[config.mk]
export PLATFORM = ihp-sg13g2
export DESIGN_NAME = instr_fetch_unit
export DESIGN_NICKNAME = d
export VERILOG_FILES = /design/src/rtl/instr_fetch_unit.sv
export SDC_FILE = /design/constraint.sdc
export NUM_CORES = 1
export LEC_CHECK = 0
export BUFFER_PORTS_ARGS = -buffer_cell sg13g2_buf_4
export CAP_MARGIN = 20
export CORE_MARGIN = 25
export CORE_UTILIZATION = 55
export CTS_BUF_LIST = sg13g2_buf_8
export DETAILED_ROUTE_END_ITERATION = 7
export GPL_TIMING_DRIVEN = 0
export PLACE_DENSITY = 0.88
export SETUP_SLACK_MARGIN = 0.1
export SLEW_MARGIN = 20
export SYNTH_ARGS = -nofsm -noshare
export SYNTH_HDL_FRONTEND = slang
export SYNTH_SLANG_ARGS = --single-unit
[constraint.sdc]
create_clock -name clk -period 2.9 [get_ports clk]
set_input_delay 0.29 -clock clk [delete_from_list [all_inputs] [get_ports clk]]
set_output_delay 0.29 -clock clk [all_outputs]
set_load 0.005 [all_outputs]
[src/rtl/instr_fetch_unit.sv]
// Program counter and instruction-fetch stage of the multicycle core.
// Issues one word read per fetch request, waits out memory wait states,
// latches the instruction for decode and applies the selected PC update.
//
// state | meaning
// ------+--------------------------------------------------------------
// IDLE  | no fetch in flight; PC updates and fetch_start are accepted
// REQ   | mem_req asserted for one cycle with mem_addr = pc_cur
// WAIT  | waiting for mem_rvalid; response latched into instr
module instr_fetch_unit #(
  parameter int unsigned     XLEN     = 32,
  parameter logic [XLEN-1:0] RESET_PC = '0
) (
  input  logic            clk,
  input  logic            reset,
  input  logic            fetch_start,
  output logic            mem_req,
  output logic [XLEN-1:0] mem_addr,
  input  logic            mem_rvalid,
  input  logic [31:0]     mem_rdata,
  output logic [31:0]     instr,
  output logic            instr_valid,
  output logic [XLEN-1:0] pc_cur,
  output logic [XLEN-1:0] pc_old,
  output logic            busy,
  input  logic            pc_update,
  input  logic [1:0]      pc_src,
  input  logic [XLEN-1:0] imm_ext,
  input  logic [XLEN-1:0] alu_result,
  output logic            misaligned
);

  localparam logic [1:0]  PC_SRC__INCREMENT  = 2'd0;
  localparam logic [1:0]  PC_SRC__JUMP       = 2'd1;
  localparam logic [1:0]  PC_SRC__ALU_RESULT = 2'd2;
  localparam logic [31:0] INSTR_NOP          = 32'h0000_0013;

  typedef enum logic [1:0] {
    S_IDLE = 2'd0,
    S_REQ  = 2'd1,
    S_WAIT = 2'd2
  } state_t;

  state_t          state, state_nxt;
  logic            start_fetch;
  logic            accept_rsp;
  logic            upd_en;
  logic            tgt_valid;
  logic [XLEN-1:0] tgt;

  // State register.
  always_ff @(posedge clk) begin
    if (reset) state <= S_IDLE;
    else       state <= state_nxt;
  end

  // Next-state and handshake outputs.
  always_comb begin
    state_nxt   = state;
    mem_req     = 1'b0;
    busy        = 1'b0;
    start_fetch = 1'b0;
    accept_rsp  = 1'b0;
    case (state)
      S_IDLE: begin
        if (fetch_start) begin
          start_fetch = 1'b1;
          state_nxt   = S_REQ;
        end
      end
      S_REQ: begin
        mem_req   = 1'b1;
        busy      = 1'b1;
        state_nxt = S_WAIT;
      end
      S_WAIT: begin
        busy = 1'b1;
        if (mem_rvalid) begin
          accept_rsp = 1'b1;
          state_nxt  = S_IDLE;
        end
      end
      default: state_nxt = S_IDLE;
    endcase
  end

  assign mem_addr = pc_cur;

  // PC target selection; unknown encodings leave the PC untouched.
  always_comb begin
    tgt       = pc_cur;
    tgt_valid = 1'b0;
    case (pc_src)
      PC_SRC__INCREMENT: begin
        tgt       = pc_old + XLEN'(4);
        tgt_valid = 1'b1;
      end
      PC_SRC__JUMP: begin
        tgt       = pc_old + imm_ext;
        tgt_valid = 1'b1;
      end
      PC_SRC__ALU_RESULT: begin
        tgt       = alu_result & ~XLEN'(1);
        tgt_valid = 1'b1;
      end
      default: begin
        tgt       = pc_cur;
        tgt_valid = 1'b0;
      end
    endcase
  end

  assign upd_en = pc_update && (state == S_IDLE) && tgt_valid;

  // PC, instruction latch and misalignment pulse.
  always_ff @(posedge clk) begin
    if (reset) begin
      pc_cur      <= RESET_PC;
      pc_old      <= RESET_PC;
      instr       <= INSTR_NOP;
      instr_valid <= 1'b0;
      misaligned  <= 1'b0;
    end else begin
      misaligned <= 1'b0;
      if (upd_en) begin
        if (tgt[1:0] != 2'b00) misaligned <= 1'b1;
        else                   pc_cur     <= tgt;
      end
      if (start_fetch) instr_valid <= 1'b0;
      if (accept_rsp) begin
        instr       <= mem_rdata;
        pc_old      <= pc_cur;
        instr_valid <= 1'b1;
      end
    end
  end

endmodule

== After elaboration in Yosys (flattened, before gate mapping) ==
Index checks and enable logic that the tools add are counted.
Word-level totals
  flip-flop bits (word level): 100
  output and inout bits: 132
Operators by class
  add/sub/neg operators: 2
  eq/ne operators: 6
  muxes and demuxes: 14
  bitwise gates (word level): 2
  reduce and logical (&&, ||, !) cells: 13
Operators with widths (number)
  $pmux W32 S3: 1
  $add A32 B3 Y32 const B: 1
  $add A32 B32 Y32: 1
  $mux W1: 10
  $pmux W2 S3: 1
  $eq A2 B1 Y1 const B: 2
  $eq A2 B2 Y1 const B: 2
  $logic_not A2 Y1: 2
  $mux W2: 2
  $ne A2 B2 Y1 const B: 2
  $reduce_and A2 Y1: 2
  $reduce_bool A2 Y1: 2
  $reduce_or A2 Y1: 2
  $reduce_and A3 Y1: 1
  $reduce_bool A3 Y1: 1
  $reduce_or A3 Y1: 1
  $logic_and A1 B1 Y1: 2
  $not A1 Y1: 2

== Depth between registers and ports, before layout ==
Gate-level depths: netlist (run 1).
  depth after elaboration: 6
  depth in mapped cells: 15
  depth with buffers taken out: 13

== Least setup slack after synthesis (run 1) ==
No wires, ideal clock.
  path kind: input -> register
  start: input imm_ext[2]
  end: register pc_cur[31] (netlist: mem_addr[31])
  library setup time: 0.122 ns
  arrival time: 2.018 ns
  data required time: 2.778 ns
  setup slack: 0.760 ns
  stages on the path: 14
  buffers on the path: 1
  cells stage by stage: buf_8 -> nand2_1 -> a221oi_1 -> and4_1 -> o21ai_1 -> or4_1 -> a221oi_1 -> nand3b_1 -> a22oi_1 -> nor2_1 -> a221oi_1 -> a21oi_2 -> mux2_1 -> a21oi_2
Between the ends
  cells in the longest elaborated chain, start to end: 2
Ends and longest elaborated chain
  start, declared: line 28  | input logic [XLEN-1:0] imm_ext,
  $add A32 B32 Y32: line 99  | tgt = pc_old + imm_ext;
  $pmux W32 S3: line 93  | case (pc_src)
  end signal, assigned: line 127  | else pc_cur <= tgt;
  end, declared: line 23  | output logic [XLEN-1:0] pc_cur,
No other way between the ends.
A chain may end at the register's enable or synchronous reset.

== Worst setup path in the final report (run 1) ==
  start: register pc_old[2]
  end: register pc_cur[31] (netlist: mem_addr[31])
Between the ends
  cells in the longest elaborated chain, start to end: 2
Ends and longest elaborated chain
  start, declared: line 24  | output logic [XLEN-1:0] pc_old,
  start signal, assigned: line 132  | pc_old <= pc_cur;
  $add A32 B32 Y32 or $add A32 B3 Y32 (tied branches): line 99, 95
  $pmux W32 S3 *: line 93
Mark *: on every way between the ends. The rest lies on a longest branch, timed or not.

==> results of run 1 <==
==> cells in the final DEF, fill, tap and decap left out, types with 3 or more instances in the layout <==
| master | count |
|---|---|
| a21o_1 | 7 |
| a21oi_1 | 103 |
| a21oi_2 | 3 |
| a221oi_1 | 29 |
| a22oi_1 | 18 |
| and2_1 | 17 |
| and3_1 | 3 |
| buf_1 | 155 |
| buf_2 | 18 |
| buf_4 | 223 |
| buf_8 | 24 |
| dfrbpq_1 | 100 |
| inv_1 | 29 |
| nand2_1 | 203 |
| nand2_2 | 3 |
| nand2b_1 | 7 |
| nand3_1 | 22 |
| nand4_1 | 14 |
| nor2_1 | 78 |
| nor2_2 | 3 |
| nor2b_1 | 9 |
| nor3_1 | 23 |
| nor3_2 | 4 |
| o21ai_1 | 79 |
| or2_1 | 14 |
| tiehi | 100 |
| xnor2_1 | 56 |
| xor2_1 | 24 |
==> path summary, 6_finish.rpt <==
| kind | start | to | cells after the start | slack [ns] |
|---|---|---|---|---|
| worst max-delay path | pc_old[2] | mem_addr[31] | 17 | 0.25 |
| worst min-delay path | mem_rdata[12] | instr[12] | 3 | 0.22 |
| worst max register to register | pc_old[2] | mem_addr[31] | 17 | 0.25 |
| worst min register to register | instr[28] | instr[28] | 2 | 0.30 |
==> state kept, by name, summed over array words and instances (netlist names) <==
name         count
mem_addr        32
instr_valid      1
pc_old          32
misaligned       1
instr           32
state            2
==> per-stage QoR <==
step	util (%)	total power [W]
floorplan	-	0.00215
global placement	73.1	0.00238
detailed placement	74.9	0.00241
CTS	76.9	0.00320
global route	77.1	0.00329
finish	77.1	0.00320
==> power by group <==
part	internal [W]	switching (W)
combinational	0.000217	0.000226
sequential	0.00192	0.0000305
clock	0.000440	0.000364
==> critical path, delay by kind of cell, from the launching register on <==
kind	cells	cell delay, ns
mux	1	0.19
simple gates	3	0.51
buf+inv	4	0.47
flops	1	0.23
compound gates	9	1.12
==> metal layers <==
metal / wire length [µm] / global-route usage (%) / share of wire [%]
Metal2: 18800 / 29.6 / 49
Metal3: 17000 / 18.8 / 44
Metal4: 2660 / 1.00 / 6.9
Metal5: 55 / 0 / 0.14
==> kinds of logic after synthesis <==
logic type / after synthesis
flip-flops: 100
AND/OR/NAND/NOR: 410
buffers and inverters: 137
multiplexers: 2
other: 1
XOR/XNOR: 80
AO/OA/AOI/OAI: 239
==> area by class of cell <==
cell class	count	area, µm²	area share, %
Inverter	18	99.8	0.559
Timing Repair Buffer	285	3690	20.6
Sequential cell	100	4900	27.4
Buffer	119	1050	5.87
Tie cell	100	726	4.06
Clock buffer	17	401	2.25
Multi-Input combinational cell	731	6930	38.8
Clock inverter	12	65.3	0.366
==> repair_timing <==
action                                 4_1_cts  5_1_grt
endpoints found under the hold margin        0        0
setup endpoints to repair                    1        9
resized for setup                            0        2
setup buffers                                1        5
pin swaps                                    1        3
==> flow_metrics.tcl, run 1 <==
set metrics [dict create \
    ant_nets 0 \
    io_pins 235 \
    place_area_um2 17300 \
    slew_headroom_pct 82.3 \
    violations "max-fanout violations" \
    stdcell_area_um2 17900 \
    power_leakage_nw 453 \
    die_x_um 204 \
    grt_pass1_vias 7652 \
    drtIter0Drc 535 \
    die_y_um 204 \
    n_tap_cell 0 \
    yosysTopAreaCellShare_pct 37.7 \
    hold_viol_final 0 \
    fillers 1077 \
    synth_area_leaders "dfrbpq_1 38%, nand2_1 11%, a21oi_1 7.2%" \
    maxCapViolCount 0 \
    finalWorstSetupSlack_ns 0.249 \
    synth_common_cells "203 x nand2_1, 103 x a21oi_1, 100 x dfrbpq_1, 96 x buf_1" \
    whs_ns 0.222 \
    synth_comb_area_leader "simple AND/OR/NAND/NOR gates" \
    postCtsHoldBufs 0 \
    syn2layout_area_growth_pct 37.5 \
    dp_slack_ns 0.0981 \
    initial_utilization_pct 56.1 \
    synthCells 969 \
    io_buffers 222 \
    cts.htree.levels 4 \
    dp_cells 1347 \
    syn_area_um2 13000 \
    rsz0062_at_grt "no" \
    gr-total-overflow 0 \
    synth_compound_area_share_pct 18.5 \
    rows 40 \
    first_pass_iters 5 \
    wirelength_mm 38.5 \
    stdcell_count 1382 \
    diodes 0 \
    period_share_pct 91.4 \
    powerDensity_nw_per_um2 179 \
    drv_slew 0 \
    layout-drive-gt1-share_pct 20.4 \
    wl_per_cell_um 27.8 \
    synth_ff_type "dfrbpq_1" \
    viasPerCell 5.78 \
    dp_hpwl_mm 32.2 \
    vias 7987 \
    hold_class "input port to flip-flop" \
    worst-path-max-fanout 8 \
    crit_slowest_cell "or4_1" \
    worstPathArrival_ns 2.76 \
    synth_xor_area_share_pct 8.94 \
    clockBufferDepth 2 \
    clock-sinks 100 \
    fmax_ghz 0.377 \
    antenna_found_initial 0 \
    setup_violations 0 \
    end_kind "flip-flop" \
    seq_area_frac_synth_pct 37.7 \
    syn_avg_cell_area_um2 13.4 \
    post-route-min-period_ns 2.65 \
    grt_usage_pct 12.0 \
    yosys.area_share.simple_pct 25.7 \
    path_cells "buf_16 -> buf_2 -> a22oi_1 -> a221oi_1 -> buf_2 -> and4_1 -> o21ai_1 -> or4_1 -> a221oi_1 -> buf_2 -> nand3b_1 -> a22oi_1 -> o21ai_1 -> a221oi_1 -> a21oi_2 -> mux2_1 -> a21oi_2" \
    grt_pass1_wl_mm 56.2 \
    synth_area_leader_cell "dfrbpq_1" \
    core_um2 23200 \
    fp.dieArea_um2 41500 \
    fin_tns_setup_ns 0 \
    worstMarginPinSlew_ns 0.443 \
    cp.required_ns 3.01 \
    irDropWorstVdd_v 0.00542 \
    synth.mux.area_fraction_pct 0.280 \
    finalClockSkew_ns 0.00600 \
    cp-start-kind "flip-flop" \
    final_nets 1475 \
    drc 0 \
    status "finished, violations left" \
    path_class "flip-flop to flip-flop" \
    cts_made_buffers 17 \
    synth-warning-count 1 \
    cts-root-buf "buf_8" \
    clock_latency_ns 0.23 \
    tritoncts "built" \
    max_stage_delay_ns 0.24 \
    synth-seq-cells 100 \
    place_congestion 0.582 \
    grt_max_degree 17 \
    synth_most_common_cell "nand2_1" \
    drv_fanout 1 \
    yosysUniqueCellTypes 38 \
    clk_pin_slew_ns 0.03 \
]
Note: power is estimated with default switching activity, not from simulation.
==> run 2, diff against run 1 <==
- CORE_UTILIZATION: 55 -> 59
- PLACE_DENSITY: 0.88 -> 0.93
- clock period: 2.9 -> 3.1 ns (I/O delays scaled with it)
==> flow_metrics.tcl, run 2 (same netlist as run 1, synthesis figures left out) <==
set metrics [dict create \
    most-common-layout-cells "223 x buf_4, 203 x nand2_1, 153 x buf_1" \
    wl_per_cell_um 27.8 \
    vias 8026 \
    maxCapViolCount 0 \
    postCtsHoldBufs 0 \
    switching_share_pct 19.8 \
    viasPerCell 5.83 \
    hold_viol_final 0 \
    cts.htree.levels 4 \
    cts-root-buf "buf_8" \
    grt_pass1_vias 7842 \
    ant_nets 0 \
    wirelength_mm 38.3 \
    layout-drive-gt1-share_pct 20.1 \
    core_um2 21200 \
    worst-path-max-fanout 8 \
    cts_made_buffers 17 \
    routed.top_layer "Metal5" \
    clk_pin_slew_ns 0.04 \
    violations "max-fanout violations" \
    slew_headroom_pct 83.0 \
    p_int_w 0.00241 \
    drv_fanout 1 \
    drt-metal2-wl_mm 17.8 \
    finalClockSkew_ns 0.0124 \
    grt_max_degree 17 \
    wl_metal3_mm 16.7 \
    place_congestion 0.589 \
    gr-total-overflow 0 \
    die_y_um 198 \
    fp.dieArea_um2 39300 \
    first_pass_iters 5 \
    fin_tns_setup_ns 0 \
    syn2layout_area_growth_pct 37.1 \
    path_class "flip-flop to flip-flop" \
    io_pins 235 \
    diodes 0 \
    final_nets 1469 \
    cp.required_ns 3.22 \
    hold_class "input port to flip-flop" \
    setup_violations 0 \
    die_x_um 198 \
    powerDensity_nw_per_um2 169 \
    irDropWorstVdd_v 0.00727 \
    dp_hpwl_mm 32.1 \
    worstMarginPinSlew_ns 0.427 \
    drc 0 \
    drtIter0Drc 605 \
    clock_latency_ns 0.24 \
    drv_slew 0 \
    rsz0062_at_grt "no" \
    wl_metal4_mm 3.68 \
    fmax_ghz 0.356 \
    n_tap_cell 0 \
    antenna_found_initial 0 \
    grt_usage_pct 12.9 \
    clockBufferDepth 2 \
    power_leakage_nw 347 \
    cts_setup_buffers 0 \
    total_power_w 0.00300 \
    rows 38 \
    cp-start-kind "flip-flop" \
    status "finished, violations left" \
    clockPowerShare_pct 25.5 \
    fillers 885 \
    p_sw_w 0.000594 \
    tritoncts "built" \
    period_share_pct 90.5 \
    layout_commonest_cell "buf_4" \
    worstPathArrival_ns 2.93 \
    clock-sinks 100 \
    initial_utilization_pct 61.1 \
    pwr-share-comb_pct 13.8 \
    cts_resized 0 \
    grt_pass1_wl_mm 57.3 \
    seqPwrFrac_pct 60.7 \
    end_kind "flip-flop" \
    io_buffers 222 \
    post-route-min-period_ns 2.81 \
]
==> run 2: worst max-delay path, stage by stage (launching register included) <==
cell and delay [ns]:
dfrbpq_1 0.23, buf_16 0.10, buf_1 0.17, nand2_1 0.09
a221oi_1 0.29, and4_1 0.24, o21ai_1 0.10, or4_1 0.25
a221oi_1 0.23, nand3b_1 0.14, a22oi_1 0.09, nor2_1 0.18
a221oi_1 0.22, a21oi_2 0.12, mux2_1 0.18, a21oi_2 0.06
==> run 2: per-layer routing <==
metal   GRT usage, %  vias to the layer above
Metal5             0                        -
Metal4          1.51                       14
Metal3          19.9                      461
Metal2          31.8                     3532
Metal1             -                     4019
==> run 2: path summary, 6_finish.rpt <==
kind	startpoint	endpoint	slack, ns	cells after the start
worst max-delay path	pc_old[2]	mem_addr[31]	0.29	15
worst min-delay path	mem_rdata[28]	instr[28]	0.24	3
worst max register to register	pc_old[2]	mem_addr[31]	0.29	15
worst min register to register	instr[5]	instr[5]	0.30	2
==> run 2: cell type report <==
class	instances	area [µm²]	share of cell area (%)
multi-input cells	731	6930	38.9
flip-flops and latches	100	4900	27.5
repair buffers	279	3640	20.4
plain buffers	119	1050	5.89
tie cells	100	726	4.08
clock buffers	17	401	2.25
inverters	18	99.8	0.560
clock inverters	12	65.3	0.367
==> run 2: power groups by stage <==
stage	clock network (W)	registers, W	logic [W]
after floorplan	0	0.00183	0.000175
after CTS	0.000775	0.00182	0.000411
after global routing	0.000820	0.00183	0.000452
after detailed placement	0	0.00184	0.000409
after global placement	0	0.00184	0.000383
final	0.000765	0.00182	0.000415
==> run 2: metrics by stage <==
step	cells	util (%)	hold slack, ns	setup slack (ns)	cell area [µm²]
6_report	1376	83.8	0.241	0.295	17800
5_1_grt	1376	83.8	0.210	0.119	17800
4_1_cts	1376	83.8	0.225	0.360	17800
3_5_place_dp	1347	81.6	0.291	0.381	17300
3_3_place_gp	1290	79.7	0.288	0.575	16900
2_1_floorplan	1068	-	0.274	0.940	13700
==> run 3, diff against run 2 <==
- BUFFER_PORTS_ARGS: -buffer_cell sg13g2_buf_4 -> unset
- CORE_UTILIZATION: 59 -> 60
- DONT_BUFFER_PORTS: unset -> 1
- PLACE_DENSITY: 0.93 -> 0.82
==> flow_metrics.tcl, run 3 (same netlist as run 1, synthesis figures left out) <==
set metrics [dict create \
    status "finished, violations left" \
    violations "max-fanout violations" \
    cts_made_buffers 17 \
    hold_viol_final 0 \
    cp-start-kind "flip-flop" \
    fillers 1107 \
    tritoncts "built" \
    gr-total-overflow 0 \
    maxCapViolCount 0 \
    wirelength_mm 35.5 \
    layout-drive-gt1-share_pct 4.77 \
    powerDensity_nw_per_um2 194 \
    irDropWorstVdd_v 0.00811 \
    slew_headroom_pct 83.7 \
    most-common-layout-cells "203 x nand2_1, 153 x buf_1, 103 x a21oi_1" \
    clock-sinks 100 \
    worstPathArrival_ns 2.94 \
    core_um2 21000 \
    drtIter0Drc 636 \
    fp.dieArea_um2 38900 \
    cts_resized 0 \
    cts-root-buf "buf_8" \
    power_leakage_nw 459 \
    n_tap_cell 0 \
    drv_fanout 1 \
    vias 7205 \
    grt_usage_pct 12.0 \
    ant_nets 0 \
    fin_tns_setup_ns 0 \
    drv_slew 0 \
    p_int_w 0.00229 \
    die_x_um 197 \
    switching_share_pct 19.1 \
    total_power_w 0.00284 \
    setup_violations 0 \
    io_buffers 0 \
    seq_area_um2 4900 \
    first_pass_iters 4 \
    dp_cells 1124 \
    clockPowerShare_pct 26.4 \
    hold_class "input port to flip-flop" \
    pwr-share-comb_pct 9.0 \
    final_nets 1247 \
    worstMarginPinSlew_ns 0.410 \
    layout_commonest_cell "nand2_1" \
    place_congestion 0.575 \
    io_pins 235 \
    worst-path-max-fanout 8 \
    fmax_ghz 0.353 \
    cts.htree.levels 4 \
    p_sw_w 0.000543 \
    path_class "flip-flop to flip-flop" \
    post-route-min-period_ns 2.84 \
    rsz0062_at_grt "no" \
    wl_metal4_mm 2.12 \
    cts_setup_buffers 0 \
    initial_utilization_pct 61.7 \
    wl_metal3_mm 15.9 \
    die_y_um 197 \
    period_share_pct 91.5 \
    grt_pass1_wl_mm 52.3 \
    clockBufferDepth 2 \
    multi_input_area_um2 6930 \
    grt_pass1_vias 7015 \
    place_area_um2 14100 \
    stdcell_count 1154 \
    rows 38 \
    diodes 0 \
    grt_max_degree 17 \
    drt-metal2-wl_mm 17.4 \
    end_kind "flip-flop" \
    seqPwrFrac_pct 64.6 \
    stdcell_area_um2 14600 \
    viasPerCell 6.24 \
    cp.required_ns 3.21 \
    clk_pin_slew_ns 0.03 \
    postCtsHoldBufs 0 \
    syn2layout_area_growth_pct 12.3 \
    dp_hpwl_mm 30.0 \
    finalClockSkew_ns 0.00898 \
    drc 0 \
    wl_per_cell_um 30.7 \
    antenna_found_initial 0 \
    clock_latency_ns 0.24 \
]
[run 3: cell count changes in the layout (fill, tap and decap cells not counted)]
cell,change
buf_4,-222
[run 3: path summary, 6_finish.rpt]
check / startpoint / cells after the start / slack, ns / end
worst min register to register: instr[12] / 2 / 0.32 / instr[12]
worst min-delay path: mem_rdata[26] / 2 / 0.18 / instr[26]
worst max register to register: pc_old[2] / 15 / 0.26 / mem_addr[31]
worst max-delay path: pc_old[2] / 15 / 0.26 / mem_addr[31]
[run 3: per-stage QoR]
stage / hold WS [ns] / setup WS (ns) / util (%)
after CTS: 0.161 / 0.306 / 69.3
final: 0.180 / 0.265 / 69.3
after floorplan: 0.274 / 0.940 / -
after detailed placement: 0.303 / 0.331 / 67.1
after global placement: 0.298 / 0.522 / 65.2
after global routing: 0.148 / 0.108 / 69.3
[run 3: power by group through the flow]
stage	Combinational [W]	Clock (W)	Sequential (W)
6_report	0.000255	0.000750	0.00183
5_1_grt	0.000283	0.000813	0.00184
4_1_cts	0.000250	0.000763	0.00183
3_5_place_dp	0.000248	0	0.00185
3_3_place_gp	0.000227	0	0.00185
2_1_floorplan	0.000175	0	0.00183
[run 3: critical path, stage by stage (launching register included)]
cell and delay [ns]:
dfrbpq_1 0.25, buf_16 0.11, buf_1 0.16, a22oi_1 0.11, a221oi_1 0.27, and4_1 0.24, o21ai_1 0.09, or4_1 0.25
a221oi_1 0.28, nand3b_1 0.16, a22oi_1 0.09, nor2_1 0.14, a221oi_1 0.19, a21oi_2 0.13, mux2_1 0.18, a21oi_2 0.06
[run 3: metal layers]
metal | vias up | GRT usage, % | share of wire, %
Metal1 | 3574 | - | -
Metal2 | 3288 | 29.1 | 49
Metal3 | 332 | 19.3 | 45
Metal4 | 11 | 0.898 | 6.0
Metal5 | - | 0 | 0.22
[run 3: layout make-up]
cell class	count	share of cell area, %
multi-input combinational	731	47.5
timing repair buffer	57	2.84
clock inverter	12	0.448
sequential	100	33.6
clock buffer	17	2.75
inverter	18	0.684
tie	100	4.98
buffer	119	7.19
